$ cat src/rtl/cistercian_scan_controller.sv
// Scans one 4-digit Cistercian numeral onto a shared dual decoder, pair by pair.
// Optional CISTERCIAN_ZERO_SUPPRESS_EN blanks the upper pair when it is all zero.
module cistercian_scan_controller #(
    parameter int unsigned DWELL = 1000,
    parameter int unsigned BLANK = 16
) (
    input  logic        CLK,
    input  logic        RST,
    input  logic        EN,
    input  logic        LD,
    input  logic [15:0] DIN,
    output logic        RDY,
    input  logic        LTREQ,
    output logic [3:0]  N1,
    output logic [3:0]  N2,
    output logic        LT1,
    output logic        LT2,
    output logic        BI,
    output logic [1:0]  SEL,
    output logic        FRM
);

    typedef enum logic [2:0] {
        IDLE,
        BLANK0,
        SHOW0,
        BLANK1,
        SHOW1
    } state_t;

    localparam logic [15:0] BLANK_LD = 16'(BLANK - 1);
    localparam logic [15:0] DWELL_LD = 16'(DWELL - 1);

    state_t      state;
    logic [15:0] cnt;
    logic [15:0] disp;
    logic [15:0] pend;
    logic        pv;
    logic        ltf;

    logic        expired;
    logic        boundary;
    logic [15:0] next_disp;
    logic        zs;

    assign RDY = !pv;

    always_comb begin
        expired   = (cnt == 16'd0);
        boundary  = EN && ((state == IDLE) || ((state == SHOW1) && expired));
        next_disp = pv ? pend : disp;
    end

`ifdef CISTERCIAN_ZERO_SUPPRESS_EN
    assign zs = (disp[15:8] == 8'h00) && !ltf;
`else
    assign zs = 1'b0;
`endif

    always_ff @(posedge CLK) begin
        if (RST) begin
            state <= IDLE;
            cnt   <= 16'd0;
            disp  <= 16'd0;
            pend  <= 16'd0;
            pv    <= 1'b0;
            ltf   <= 1'b0;
            N1    <= 4'd0;
            N2    <= 4'd0;
            BI    <= 1'b0;
            SEL   <= 2'b00;
            LT1   <= 1'b1;
            LT2   <= 1'b1;
            FRM   <= 1'b0;
        end else begin
            FRM <= 1'b0;

            // Boundary consumes a held value; a new load only lands when empty.
            if (boundary && pv) begin
                pv <= 1'b0;
            end else if (LD && !pv) begin
                pend <= DIN;
                pv   <= 1'b1;
            end

            if (!EN) begin
                state <= IDLE;
                BI    <= 1'b0;
                SEL   <= 2'b00;
                LT1   <= 1'b1;
                LT2   <= 1'b1;
            end else if (boundary) begin
                state <= BLANK0;
                cnt   <= BLANK_LD;
                disp  <= next_disp;
                ltf   <= LTREQ;
                N1    <= next_disp[3:0];
                N2    <= next_disp[7:4];
                BI    <= 1'b0;
                SEL   <= 2'b00;
                LT1   <= !LTREQ;
                LT2   <= !LTREQ;
                FRM   <= 1'b1;
            end else if (!expired) begin
                cnt <= cnt - 16'd1;
            end else begin
                unique case (state)
                    BLANK0: begin
                        state <= SHOW0;
                        cnt   <= DWELL_LD;
                        BI    <= 1'b1;
                        SEL   <= 2'b01;
                    end
                    SHOW0: begin
                        state <= BLANK1;
                        cnt   <= BLANK_LD;
                        BI    <= 1'b0;
                        SEL   <= 2'b00;
                        N1    <= disp[11:8];
                        N2    <= disp[15:12];
                    end
                    BLANK1: begin
                        state <= SHOW1;
                        cnt   <= DWELL_LD;
                        BI    <= !zs;
                        SEL   <= zs ? 2'b00 : 2'b10;
                    end
                    default: begin
                        state <= IDLE;
                    end
                endcase
            end
        end
    end

endmodule
$ cat config.mk
export PLATFORM = asap7
export DESIGN_NAME = cistercian_scan_controller
export DESIGN_NICKNAME = d
export VERILOG_FILES = /design/src/rtl/cistercian_scan_controller.sv
export SDC_FILE = /design/constraint.sdc
export NUM_CORES = 1
export LEC_CHECK = 0
export BUFFER_PORTS_ARGS = -buffer_cell BUFx4_ASAP7_75t_R
export CORE_MARGIN = 1
export CORE_UTILIZATION = 40
export CORNER = TC
export CTS_CLUSTER_DIAMETER = 5
export CTS_CLUSTER_SIZE = 14
export DETAILED_ROUTE_END_ITERATION = 8
export SYNTH_ARGS = -nofsm -noshare
export SYNTH_HDL_FRONTEND = slang
export SYNTH_SLANG_ARGS = --single-unit
$ cat constraint.sdc
# times in ps, capacitances in fF
create_clock -name CLK -period 330 [get_ports CLK]
set_input_delay 49.5 -clock CLK [delete_from_list [all_inputs] [get_ports CLK]]
set_output_delay 49.5 -clock CLK [all_outputs]
set_load 5 [all_outputs]
==> report_table.html, run 1 <==
<table>
<tr><th>Metric</th><th>Value</th></tr>
<tr><th colspan="2">Run status</th></tr>
<tr><td>Result of the run</td><td>completed</td></tr>
<tr><th colspan="2">Hold path</th></tr>
<tr><td>Count of cells along the worst hold path</td><td>3</td></tr>
<tr><td>Class of the tightest hold or removal check</td><td>input port to flip-flop</td></tr>
<tr><th colspan="2">Place</th></tr>
<tr><td>Post-detailed-placement half-perimeter wirelength</td><td>a little over 600 um</td></tr>
<tr><td>Pre-CTS worst setup slack</td><td>roughly 27 ps</td></tr>
<tr><td>RePlAce Congestion</td><td>approximately 0.53</td></tr>
<tr><td>Port Buffer Count</td><td>35</td></tr>
<tr><th colspan="2">Synthesis</th></tr>
<tr><td>Post-Syn Area per Cell</td><td>approximately 0.13 um2</td></tr>
<tr><td>Mapped cell area</td><td>~46 um2</td></tr>
<tr><td>Net count of the mapped netlist</td><td>between 300 and 400</td></tr>
<tr><td>Post-synthesis share of cell area spent on and, or, nand and nor gates</td><td>19.71%</td></tr>
<tr><td>Adder and majority cell fraction of the synthesized area</td><td>0.2875%</td></tr>
<tr><td>Register bit count reported by yosys</td><td>65</td></tr>
<tr><td>Post-synth cell types</td><td>32</td></tr>
<tr><td>Xor/xnor cell area share of the yosys netlist</td><td>roughly 1.8%</td></tr>
<tr><td>Cells after Synth</td><td>roughly 340</td></tr>
<tr><td>Count of synthesis-stage warnings from yosys</td><td>1</td></tr>
<tr><td>Share of the yosys chip area belonging to registers</td><td>about two fifths</td></tr>
<tr><td>Compound-Gate Fraction of Synth Area</td><td>approximately 30%</td></tr>
<tr><td>Main combinational cell family by area after synthesis</td><td>compound AO/OA/AOI/OAI gates</td></tr>
<tr><td>Post-synth ARST share</td><td>0%</td></tr>
<tr><td>Flip-flop cell with the highest count after synthesis</td><td>DFFHQNx1_ASAP7_75t_R</td></tr>
<tr><th colspan="2">STA</th></tr>
<tr><td>Setup total negative slack</td><td>0 ps</td></tr>
<tr><td>Top achievable clock speed</td><td>3233 MHz</td></tr>
<tr><td>Largest clock skew in the final design</td><td>slightly above 4 ps</td></tr>
<tr><td>Shortest period the worst path allows</td><td>about 310 ps</td></tr>
<tr><td>Number of hold violations in the final report</td><td>0</td></tr>
<tr><td>Final worst-path cycle share</td><td>93.72%</td></tr>
<tr><td>Count of final max-slew check failures</td><td>0</td></tr>
<tr><td>Final setup margin</td><td>20.72 ps</td></tr>
<tr><td>Worst slew margin relative to its limit</td><td>about 71%</td></tr>
<tr><td>Setup repair after global routing missed its margin</td><td>false</td></tr>
<tr><td>Finish-stage setup viols</td><td>0</td></tr>
<tr><td>Transition time of the tightest slew-check pin</td><td>just over 90 ps</td></tr>
<tr><th colspan="2">Route</th></tr>
<tr><td>Final routed DRC violation total</td><td>0</td></tr>
<tr><td>Amount of wire on M3 after detailed routing</td><td>slightly above 400 um</td></tr>
<tr><td>Initial DRT Pass Iterations</td><td>4</td></tr>
<tr><td>Vias</td><td>~3,100</td></tr>
<tr><td>First-iteration detailed-routing DRC count</td><td>63</td></tr>
<tr><td>Ratio of routed vias to standard cells</td><td>just under 7</td></tr>
<tr><td>M2 routed wirelength after detailed routing</td><td>approximately 370 um</td></tr>
<tr><td>ANT nets after route</td><td>0</td></tr>
<tr><td>Routed Wire Length</td><td>roughly 860 um</td></tr>
<tr><td>WL per Instance</td><td>1.845 um</td></tr>
<tr><td>Detail Route M4 WL</td><td>about 53 um</td></tr>
<tr><th colspan="2">Cells and area</th></tr>
<tr><td>Antenna diode count</td><td>0</td></tr>
<tr><td>Core occupancy in the finished layout</td><td>about 48%</td></tr>
<tr><td>Commonest cells after routing, fill and taps aside</td><td>DFFHQNx1_ASAP7_75t_R, BUFx4_ASAP7_75t_R, OA211x2_ASAP7_75t_R, NAND2x1_ASAP7_75t_R, INVx1_ASAP7_75t_R</td></tr>
<tr><td>Ratio of cells with drive above 1 in the final layout</td><td>between 30% and 40%</td></tr>
<tr><td>Most common library cell in the layout ignoring fill and taps</td><td>DFFHQNx1_ASAP7_75t_R</td></tr>
<tr><td>Count of filler cells inserted in the layout</td><td>a little under 600</td></tr>
<tr><td># nets final</td><td>around 400</td></tr>
<tr><td>Growth of design area from synthesis to finish</td><td>17.22%</td></tr>
<tr><th colspan="2">Die</th></tr>
<tr><td>Horizontal die dimension</td><td>~13 um</td></tr>
<tr><td>Effective utilization at floorplan</td><td>between 40% and 50%</td></tr>
<tr><td>IO Count</td><td>36</td></tr>
<tr><td>Area enclosed by the die boundary</td><td>about 160 um2</td></tr>
<tr><td>Number of rows created at floorplan</td><td>39</td></tr>
<tr><td>Die H</td><td>about 13 um</td></tr>
<tr><td>Floorplan Core Area</td><td>roughly 110 um2</td></tr>
<tr><th colspan="2">CTS</th></tr>
<tr><td>CTS buffer count</td><td>9</td></tr>
<tr><td>Clock Sink Count</td><td>65</td></tr>
<tr><td>Later-pin clock latency in the skew report</td><td>approximately 62 ps</td></tr>
<tr><td>Post-CTS Repair Setup Buffers</td><td>0</td></tr>
<tr><td>Clock H-tree levels</td><td>3</td></tr>
<tr><td>Largest buffer count on any clock path</td><td>2</td></tr>
<tr><td>Clock slew seen by the registers of the worst setup and hold paths</td><td>between 20 and 25 ps</td></tr>
<tr><td>Root Driver</td><td>BUFx4_ASAP7_75t_R</td></tr>
<tr><td>TritonCTS clock tree</td><td>built</td></tr>
<tr><th colspan="2">Job</th></tr>
<tr><td>Max-capacitance violation count</td><td>0</td></tr>
<tr><th colspan="2">Global route</th></tr>
<tr><td>Number of global-route vias before repair</td><td>about 2,900</td></tr>
<tr><td>Wire length of the first global-routing pass</td><td>1375 um</td></tr>
<tr><td>Total Routing Usage GR</td><td>6.658%</td></tr>
<tr><td>Largest net degree at the start of global routing</td><td>33</td></tr>
<tr><td>Overflow left after global routing</td><td>0</td></tr>
<tr><th colspan="2">Setup path</th></tr>
<tr><td>Critical path capture point type</td><td>flip-flop</td></tr>
<tr><td>FF-to-FF path depth</td><td>7</td></tr>
<tr><td>Critical Setup Path Class</td><td>flip-flop to flip-flop</td></tr>
<tr><td>Maximum fanout count along the critical path</td><td>16</td></tr>
<tr><td>Critical path's largest stage delay</td><td>about 65 ps</td></tr>
<tr><td>Required time of the worst setup path</td><td>around 390 ps</td></tr>
<tr><td>Slowest CP cell</td><td>DFFHQNx1_ASAP7_75t_R</td></tr>
<tr><td>Crit start category</td><td>flip-flop</td></tr>
<tr><td>Crit-path cells</td><td>AND4x1, AND2x4, AO21x2, AND3x1, BUFx3, NAND2x1, OA211x2</td></tr>
<tr><td>Critical path data arrival time</td><td>367 ps</td></tr>
<tr><th colspan="2">Pwr</th></tr>
<tr><td>Power per Cell Area</td><td>about 12,000 nW/um2</td></tr>
<tr><td>Worst supply voltage drop on vdd</td><td>3.739 mV</td></tr>
<tr><td>Total Power Consumption</td><td>roughly 0.62 mW</td></tr>
<tr><td>Cell leakage power</td><td>~47 nW</td></tr>
</table>
## synthesized netlist by cell type (2+ instances only)
| cell type | count | area [um2] |
|---|---|---|
| DFFHQNx1_ASAP7_75t_R | 65 | 18.95 |
| AND4x1_ASAP7_75t_R | 8 | 0.8165 |
| NOR2x1_ASAP7_75t_R | 3 | 0.2624 |
| AO21x1_ASAP7_75t_R | 26 | 2.274 |
| AOI211x1_ASAP7_75t_R | 11 | 1.925 |
| OA21x2_ASAP7_75t_R | 13 | 1.327 |
| OA211x2_ASAP7_75t_R | 39 | 4.549 |
| INVx1_ASAP7_75t_R | 33 | 1.443 |
| BUFx3_ASAP7_75t_R | 2 | 0.1750 |
| XNOR2x2_ASAP7_75t_R | 5 | 0.8019 |
| AND3x1_ASAP7_75t_R | 15 | 1.312 |
| NAND2x1_ASAP7_75t_R | 34 | 2.974 |
| AO22x1_ASAP7_75t_R | 2 | 0.2624 |
| OR3x1_ASAP7_75t_R | 15 | 1.312 |
| NAND2x2_ASAP7_75t_R | 2 | 0.2916 |
| AOI21x1_ASAP7_75t_R | 13 | 1.516 |
| OR2x2_ASAP7_75t_R | 2 | 0.1750 |
| BUFx2_ASAP7_75t_R | 15 | 1.094 |
| BUFx6f_ASAP7_75t_R | 2 | 0.2916 |
| AND2x2_ASAP7_75t_R | 17 | 1.487 |
| OAI21x1_ASAP7_75t_R | 6 | 0.6998 |
## report_power, final
group | switching (mW) | internal (mW)
logic | 0.0656 | 0.0653
registers | 0.0118 | 0.253
clock network | 0.0877 | 0.135
total | 0.165 | 0.453
## worst max-delay path: cells and delay by family (launching register included)
family	cells	cell delay, ps
AO/OA/AOI/OAI	2	69
buffers and inverters	1	34
flip-flops	1	65
AND/OR/NAND/NOR	4	130
## flip-flops by register name (all words and copies together), names as in the netlist, 2 cells and up
name and cells:
disp 16, N1 4, N2 4, state 3, pend 16, cnt 16
SEL 2
## final cells by class
| cell class | instances | area [um2] | area share (%) |
|---|---|---|---|
| flip-flops and latches | 65 | 18.95 | 35.43 |
| multi-input cells | 221 | 23.42 | 43.77 |
| repair buffers | 52 | 5.045 | 9.430 |
| well taps | 78 | 2.274 | 4.252 |
| inverters | 33 | 1.443 | 2.698 |
| clock buffers | 15 | 2.260 | 4.225 |
| clock inverters | 1 | 0.1021 | 0.1908 |
## final timing paths
path                             from               endpoint  slack, ps
setup / recovery  cnt[5]$_SDFFE_PP0P_  disp[11]$_SDFFE_PP0P_         21
hold / removal                  LTREQ       LT2$_SDFFE_PP1P_         18
setup reg to reg  cnt[5]$_SDFFE_PP0P_  disp[11]$_SDFFE_PP0P_         21
hold reg to reg      LT2$_SDFFE_PP1P_       LT2$_SDFFE_PP1P_         53
## through the flow
step / cell area [um2] / hold WS, ps / cells
6_report: 53.49 / 18.23 / 465
5_1_grt: 53.49 / 15.08 / 465
4_1_cts: 53.42 / 1.594 / 464
3_5_place_dp: 51.06 / 53.60 / 448
3_3_place_gp: 51.06 / 52.10 / 448
2_1_floorplan: 45.64 / 47.14 / 339
## metal layers
metal | vias to the layer above | share of wire, % | GRT usage [%]
M1 | 1281 | - | -
M6 | 0 | 0 | 0
M2 | 1715 | 43 | 15.77
M7 | - | 0 | 0
M3 | 119 | 48 | 12.40
M5 | 0 | 2.4 | 2.231
M4 | 29 | 6.2 | 2.331
## cell families (layout without fill, tap and decap cells)
group | count (synthesis) | after routing
buffers and inverters | 53 | 101
AND/OR/NAND/NOR | 99 | 99
AO/OA/AOI/OAI | 116 | 116
XOR/XNOR | 5 | 5
adder cells (fa/ha/maj) | 1 | 1
flip-flops | 65 | 65
## what timing repair did
action	4_1_cts	5_1_grt
endpoints found under the hold margin	0	1
hold buffers	0	1
endpoints found under the setup margin	0	0
resized for setup	0	0
No activity file was read; power rests on OpenSTA's default activity.
==> inputs of run 2 (changes only) <==
--- a/config.mk
+++ b/config.mk
@@ -7,7 +7,7 @@
 export LEC_CHECK = 0
 export BUFFER_PORTS_ARGS = -buffer_cell BUFx4_ASAP7_75t_R
 export CORE_MARGIN = 1
-export CORE_UTILIZATION = 40
+export CORE_UTILIZATION = 35
 export CORNER = TC
 export CTS_CLUSTER_DIAMETER = 5
 export CTS_CLUSTER_SIZE = 14
==> run 2 against run 1 <==
Net effect:
- sequential cell count stayed put
- wire length is 0.47% lower
- clock skew is 0.27 ps lower
- highest routed layer unchanged
- core utilization is 4.7 points lower
- final cell count is 0.86% higher
- non-clock buffer count stayed put
- sequential share of layout area is 0.33 points lower
- first-iteration DRC count is 16% lower
- design area is 0.93% higher
==> report_table.html, run 2 (synthesized netlist as in run 1, its figures left out) <==
<table>
<tr><th>Metric</th><th>Value</th></tr>
<tr><th colspan="2">Route</th></tr>
<tr><td>ANT nets after route</td><td>0 (unchanged)</td></tr>
<tr><td>Vias</td><td>3,100 (-1.4%)</td></tr>
<tr><td>WL per Instance</td><td>1.821 um (-1.3%)</td></tr>
<tr><td>Final routed DRC violation total</td><td>0 (unchanged)</td></tr>
<tr><td>Initial DRT Pass Iterations</td><td>3 (-1)</td></tr>
<tr><td>First-iteration detailed-routing DRC count</td><td>53 (-16%)</td></tr>
<tr><td>Routed Wire Length</td><td>854 um (-0.47%)</td></tr>
<tr><td>Ratio of routed vias to standard cells</td><td>6.610 (-2.2%)</td></tr>
<tr><th colspan="2">STA</th></tr>
<tr><td>Setup repair after global routing missed its margin</td><td>false</td></tr>
<tr><td>Setup total negative slack</td><td>0 ps (unchanged)</td></tr>
<tr><td>Worst slew margin relative to its limit</td><td>69.83% (-1.2 points)</td></tr>
<tr><td>Count of final max-slew check failures</td><td>0 (unchanged)</td></tr>
<tr><td>Finish-stage setup viols</td><td>0 (unchanged)</td></tr>
<tr><td>Top achievable clock speed</td><td>3211 MHz (-0.70%)</td></tr>
<tr><td>Transition time of the tightest slew-check pin</td><td>96.56 ps (+3.807 ps)</td></tr>
<tr><td>Final worst-path cycle share</td><td>94.38% (+0.66 points)</td></tr>
<tr><td>Largest clock skew in the final design</td><td>3.806 ps (-0.2654 ps)</td></tr>
<tr><td>Shortest period the worst path allows</td><td>311.4 ps (+2.167 ps)</td></tr>
<tr><td>Number of hold violations in the final report</td><td>0 (unchanged)</td></tr>
<tr><th colspan="2">Pwr</th></tr>
<tr><td>Power per Cell Area</td><td>11,990 nW/um2 (+3.7%)</td></tr>
<tr><td>Cell leakage power</td><td>47.81 nW (+1.4%)</td></tr>
<tr><td>Share of total power in the clock network</td><td>38.9% (+2.9 points)</td></tr>
<tr><td>Sequential share of power</td><td>41.0% (-1.8 points)</td></tr>
<tr><td>Pint</td><td>0.4787 mW (+5.6%)</td></tr>
<tr><td>Sw power</td><td>0.1687 mW (+2.1%)</td></tr>
<tr><td>Worst supply voltage drop on vdd</td><td>2.849 mV (-24%)</td></tr>
<tr><td>Combinational share of power</td><td>20.0% (-1.2 points)</td></tr>
<tr><td>Switching part of the total</td><td>26.05% (-0.65 points)</td></tr>
<tr><th colspan="2">Hold path</th></tr>
<tr><td>Class of the tightest hold or removal check</td><td>input port to flip-flop</td></tr>
<tr><th colspan="2">Global route</th></tr>
<tr><td>Overflow left after global routing</td><td>0 (unchanged)</td></tr>
<tr><td>Number of global-route vias before repair</td><td>2,883 (+0.56%)</td></tr>
<tr><td>Wire length of the first global-routing pass</td><td>1371 um (-0.29%)</td></tr>
<tr><td>Total Routing Usage GR</td><td>6.062% (-0.60 points)</td></tr>
<tr><td>Largest net degree at the start of global routing</td><td>33 (unchanged)</td></tr>
<tr><th colspan="2">CTS</th></tr>
<tr><td>TritonCTS clock tree</td><td>built</td></tr>
<tr><td>CTS buffer count</td><td>9 (unchanged)</td></tr>
<tr><td>Later-pin clock latency in the skew report</td><td>63 ps (about the same)</td></tr>
<tr><td>Post-CTS Resized</td><td>0 (unchanged)</td></tr>
<tr><td>Largest buffer count on any clock path</td><td>2 (unchanged)</td></tr>
<tr><td>Clock H-tree levels</td><td>3 (unchanged)</td></tr>
<tr><td>Root Driver</td><td>BUFx4_ASAP7_75t_R</td></tr>
<tr><td>Clock slew seen by the registers of the worst setup and hold paths</td><td>23 ps (about the same)</td></tr>
<tr><td>Clock Sink Count</td><td>65 (unchanged)</td></tr>
<tr><th colspan="2">Die</th></tr>
<tr><td>Horizontal die dimension</td><td>13.42 um (+5.8%)</td></tr>
<tr><td>Area enclosed by the die boundary</td><td>180.0 um2 (+12%)</td></tr>
<tr><td>IO Count</td><td>36 (unchanged)</td></tr>
<tr><td>Effective utilization at floorplan</td><td>36.35% (-4.4 points)</td></tr>
<tr><td>Number of rows created at floorplan</td><td>41 (+5.1%)</td></tr>
<tr><td>Floorplan Core Area</td><td>125.5 um2 (+12%)</td></tr>
<tr><td>Die H</td><td>13.42 um (+5.8%)</td></tr>
<tr><th colspan="2">Place</th></tr>
<tr><td>Post-detailed-placement half-perimeter wirelength</td><td>627.7 um (+2.1%)</td></tr>
<tr><td>Cell count after placement</td><td>452 (+0.89%)</td></tr>
<tr><td>Placed standard-cell area</td><td>51.18 um2 (+0.23%)</td></tr>
<tr><td>Port Buffer Count</td><td>35 (unchanged)</td></tr>
<tr><td>RePlAce Congestion</td><td>0.5245 (-1.5%)</td></tr>
<tr><th colspan="2">Cells and area</th></tr>
<tr><td>Non-filler instance count after layout</td><td>469 (+0.86%)</td></tr>
<tr><td>Multi-input combinational cell area</td><td>23.42 um2 (unchanged)</td></tr>
<tr><td>Sequential cell area in the final layout</td><td>18.95 um2 (unchanged)</td></tr>
<tr><td>Ratio of cells with drive above 1 in the final layout</td><td>38.76% (unchanged)</td></tr>
<tr><td>Commonest cells after routing, fill and taps aside</td><td>DFFHQNx1_ASAP7_75t_R, BUFx4_ASAP7_75t_R, OA211x2_ASAP7_75t_R, NAND2x1_ASAP7_75t_R, INVx1_ASAP7_75t_R</td></tr>
<tr><td>Most common library cell in the layout ignoring fill and taps</td><td>DFFHQNx1_ASAP7_75t_R</td></tr>
<tr><td>Growth of design area from synthesis to finish</td><td>18.31%</td></tr>
<tr><td>Core occupancy in the finished layout</td><td>43.01% (-4.7 points)</td></tr>
<tr><td>Antenna diode count</td><td>0 (unchanged)</td></tr>
<tr><td># nets final</td><td>403 (unchanged)</td></tr>
<tr><td>Summed area of non-filler cells in the final layout</td><td>53.99 um2 (+0.93%)</td></tr>
<tr><td>Registers with the most flip-flops</td><td>cnt x16, disp x16, pend x16</td></tr>
<tr><td>Count of filler cells inserted in the layout</td><td>665 (+13%)</td></tr>
<tr><th colspan="2">Setup path</th></tr>
<tr><td>Critical Setup Path Class</td><td>flip-flop to flip-flop</td></tr>
<tr><td>Critical path capture point type</td><td>flip-flop</td></tr>
<tr><td>Origin of the critical flop-to-flop path</td><td>cnt[1]$_SDFFE_PP0P_</td></tr>
<tr><td>FF-to-FF path depth</td><td>7 (unchanged)</td></tr>
<tr><td>Crit start category</td><td>flip-flop</td></tr>
<tr><td>Critical path data arrival time</td><td>369 ps (+3 ps)</td></tr>
<tr><td>Crit-path cells</td><td>AND4x1, AND2x4, AO21x2, AND3x1, BUFx3, NAND2x1, OA211x2</td></tr>
<tr><td>Required time of the worst setup path</td><td>388 ps (about the same)</td></tr>
<tr><td>Worst setup slack for register-to-register paths</td><td>19 ps (-2 ps)</td></tr>
<tr><td>Slowest CP cell</td><td>DFFHQNx1_ASAP7_75t_R</td></tr>
<tr><td>Destination of the worst register-to-register timing path</td><td>disp[10]$_SDFFE_PP0P_</td></tr>
<tr><td>Critical path's largest stage delay</td><td>66 ps (about the same)</td></tr>
<tr><td>Maximum fanout count along the critical path</td><td>16 (unchanged)</td></tr>
<tr><td>Critical Path End</td><td>disp[10]$_SDFFE_PP0P_</td></tr>
<tr><td>Startpoint of the most critical setup path</td><td>cnt[1]$_SDFFE_PP0P_</td></tr>
<tr><th colspan="2">Run status</th></tr>
<tr><td>Result of the run</td><td>completed</td></tr>
<tr><th colspan="2">Job</th></tr>
<tr><td>Max-capacitance violation count</td><td>0 (unchanged)</td></tr>
</table>
-- run 2: repair_timing --
action,4_1_cts,5_1_grt
setup endpoints to repair,0,0
endpoints found under the hold margin,0,1
setup buffers,0,0
hold buffers,0,1
-- run 2: worst min path at each step --
stage / start / to / slack, ps / cells after the start
2_1_floorplan: LTREQ / LT2$_SDFFE_PP1P_ / 47 / 1
3_3_place_gp: LT2$_SDFFE_PP1P_ / LT2$_SDFFE_PP1P_ / 52 / 1
3_5_place_dp: LT2$_SDFFE_PP1P_ / LT2$_SDFFE_PP1P_ / 52 / 1
4_1_cts: LTREQ / LT2$_SDFFE_PP1P_ / 0.2 / 2
5_1_grt: LTREQ / LT2$_SDFFE_PP1P_ / 14 / 3
6_report: LTREQ / LT2$_SDFFE_PP1P_ / 18 / 3
-- run 2: cell type report --
class | instances | share of cell area (%)
timing repair buffer | 52 | 9.344
clock buffer | 14 | 4.726
multi-input combinational | 221 | 43.37
tap | 82 | 4.429
clock inverter | 2 | 0.3511
inverter | 33 | 2.674
sequential | 65 | 35.11
-- run 2: power by group through the flow --
stage / Combinational [mW] / Clock, mW / Sequential (mW)
after floorplan: 0.106 / 0 / 0.274
after global placement: 0.129 / 0 / 0.275
after detailed placement: 0.129 / 0 / 0.275
after CTS: 0.130 / 0.255 / 0.266
after global routing: 0.136 / 0.263 / 0.267
final: 0.130 / 0.252 / 0.266
-- run 2: metal layers --
| layer | vias to the layer above | wire length (um) | GRT usage (%) |
|---|---|---|---|
| M4 | 33 | 50 | 2.618 |
| M3 | 104 | 411 | 11.50 |
| M5 | 0 | 23 | 2.155 |
| M6 | 0 | 0 | 0 |
| M1 | 1281 | - | - |
| M7 | - | 0 | 0 |
| M2 | 1682 | 368 | 13.55 |
-- run 2: metrics by stage --
| stage | hold slack, ps | setup WS (ps) | power (mW) |
|---|---|---|---|
| after global placement | 52.03 | 28.24 | 0.4042 |
| after floorplan | 47.14 | 37.58 | 0.3800 |
| after detailed placement | 52.40 | 25.07 | 0.4049 |
| after global routing | 13.71 | 9.331 | 0.6655 |
| after CTS | 0.2344 | 21.14 | 0.6511 |
| final | 17.63 | 18.55 | 0.6474 |
-- run 2: critical path: cells and delay by family, from the launching register on --
| kind | cells | cell delay [ps] |
|---|---|---|
| buffers and inverters | 1 | 33 |
| flip-flops | 1 | 66 |
| AO/OA/AOI/OAI | 2 | 69 |
| AND/OR/NAND/NOR | 4 | 130 |
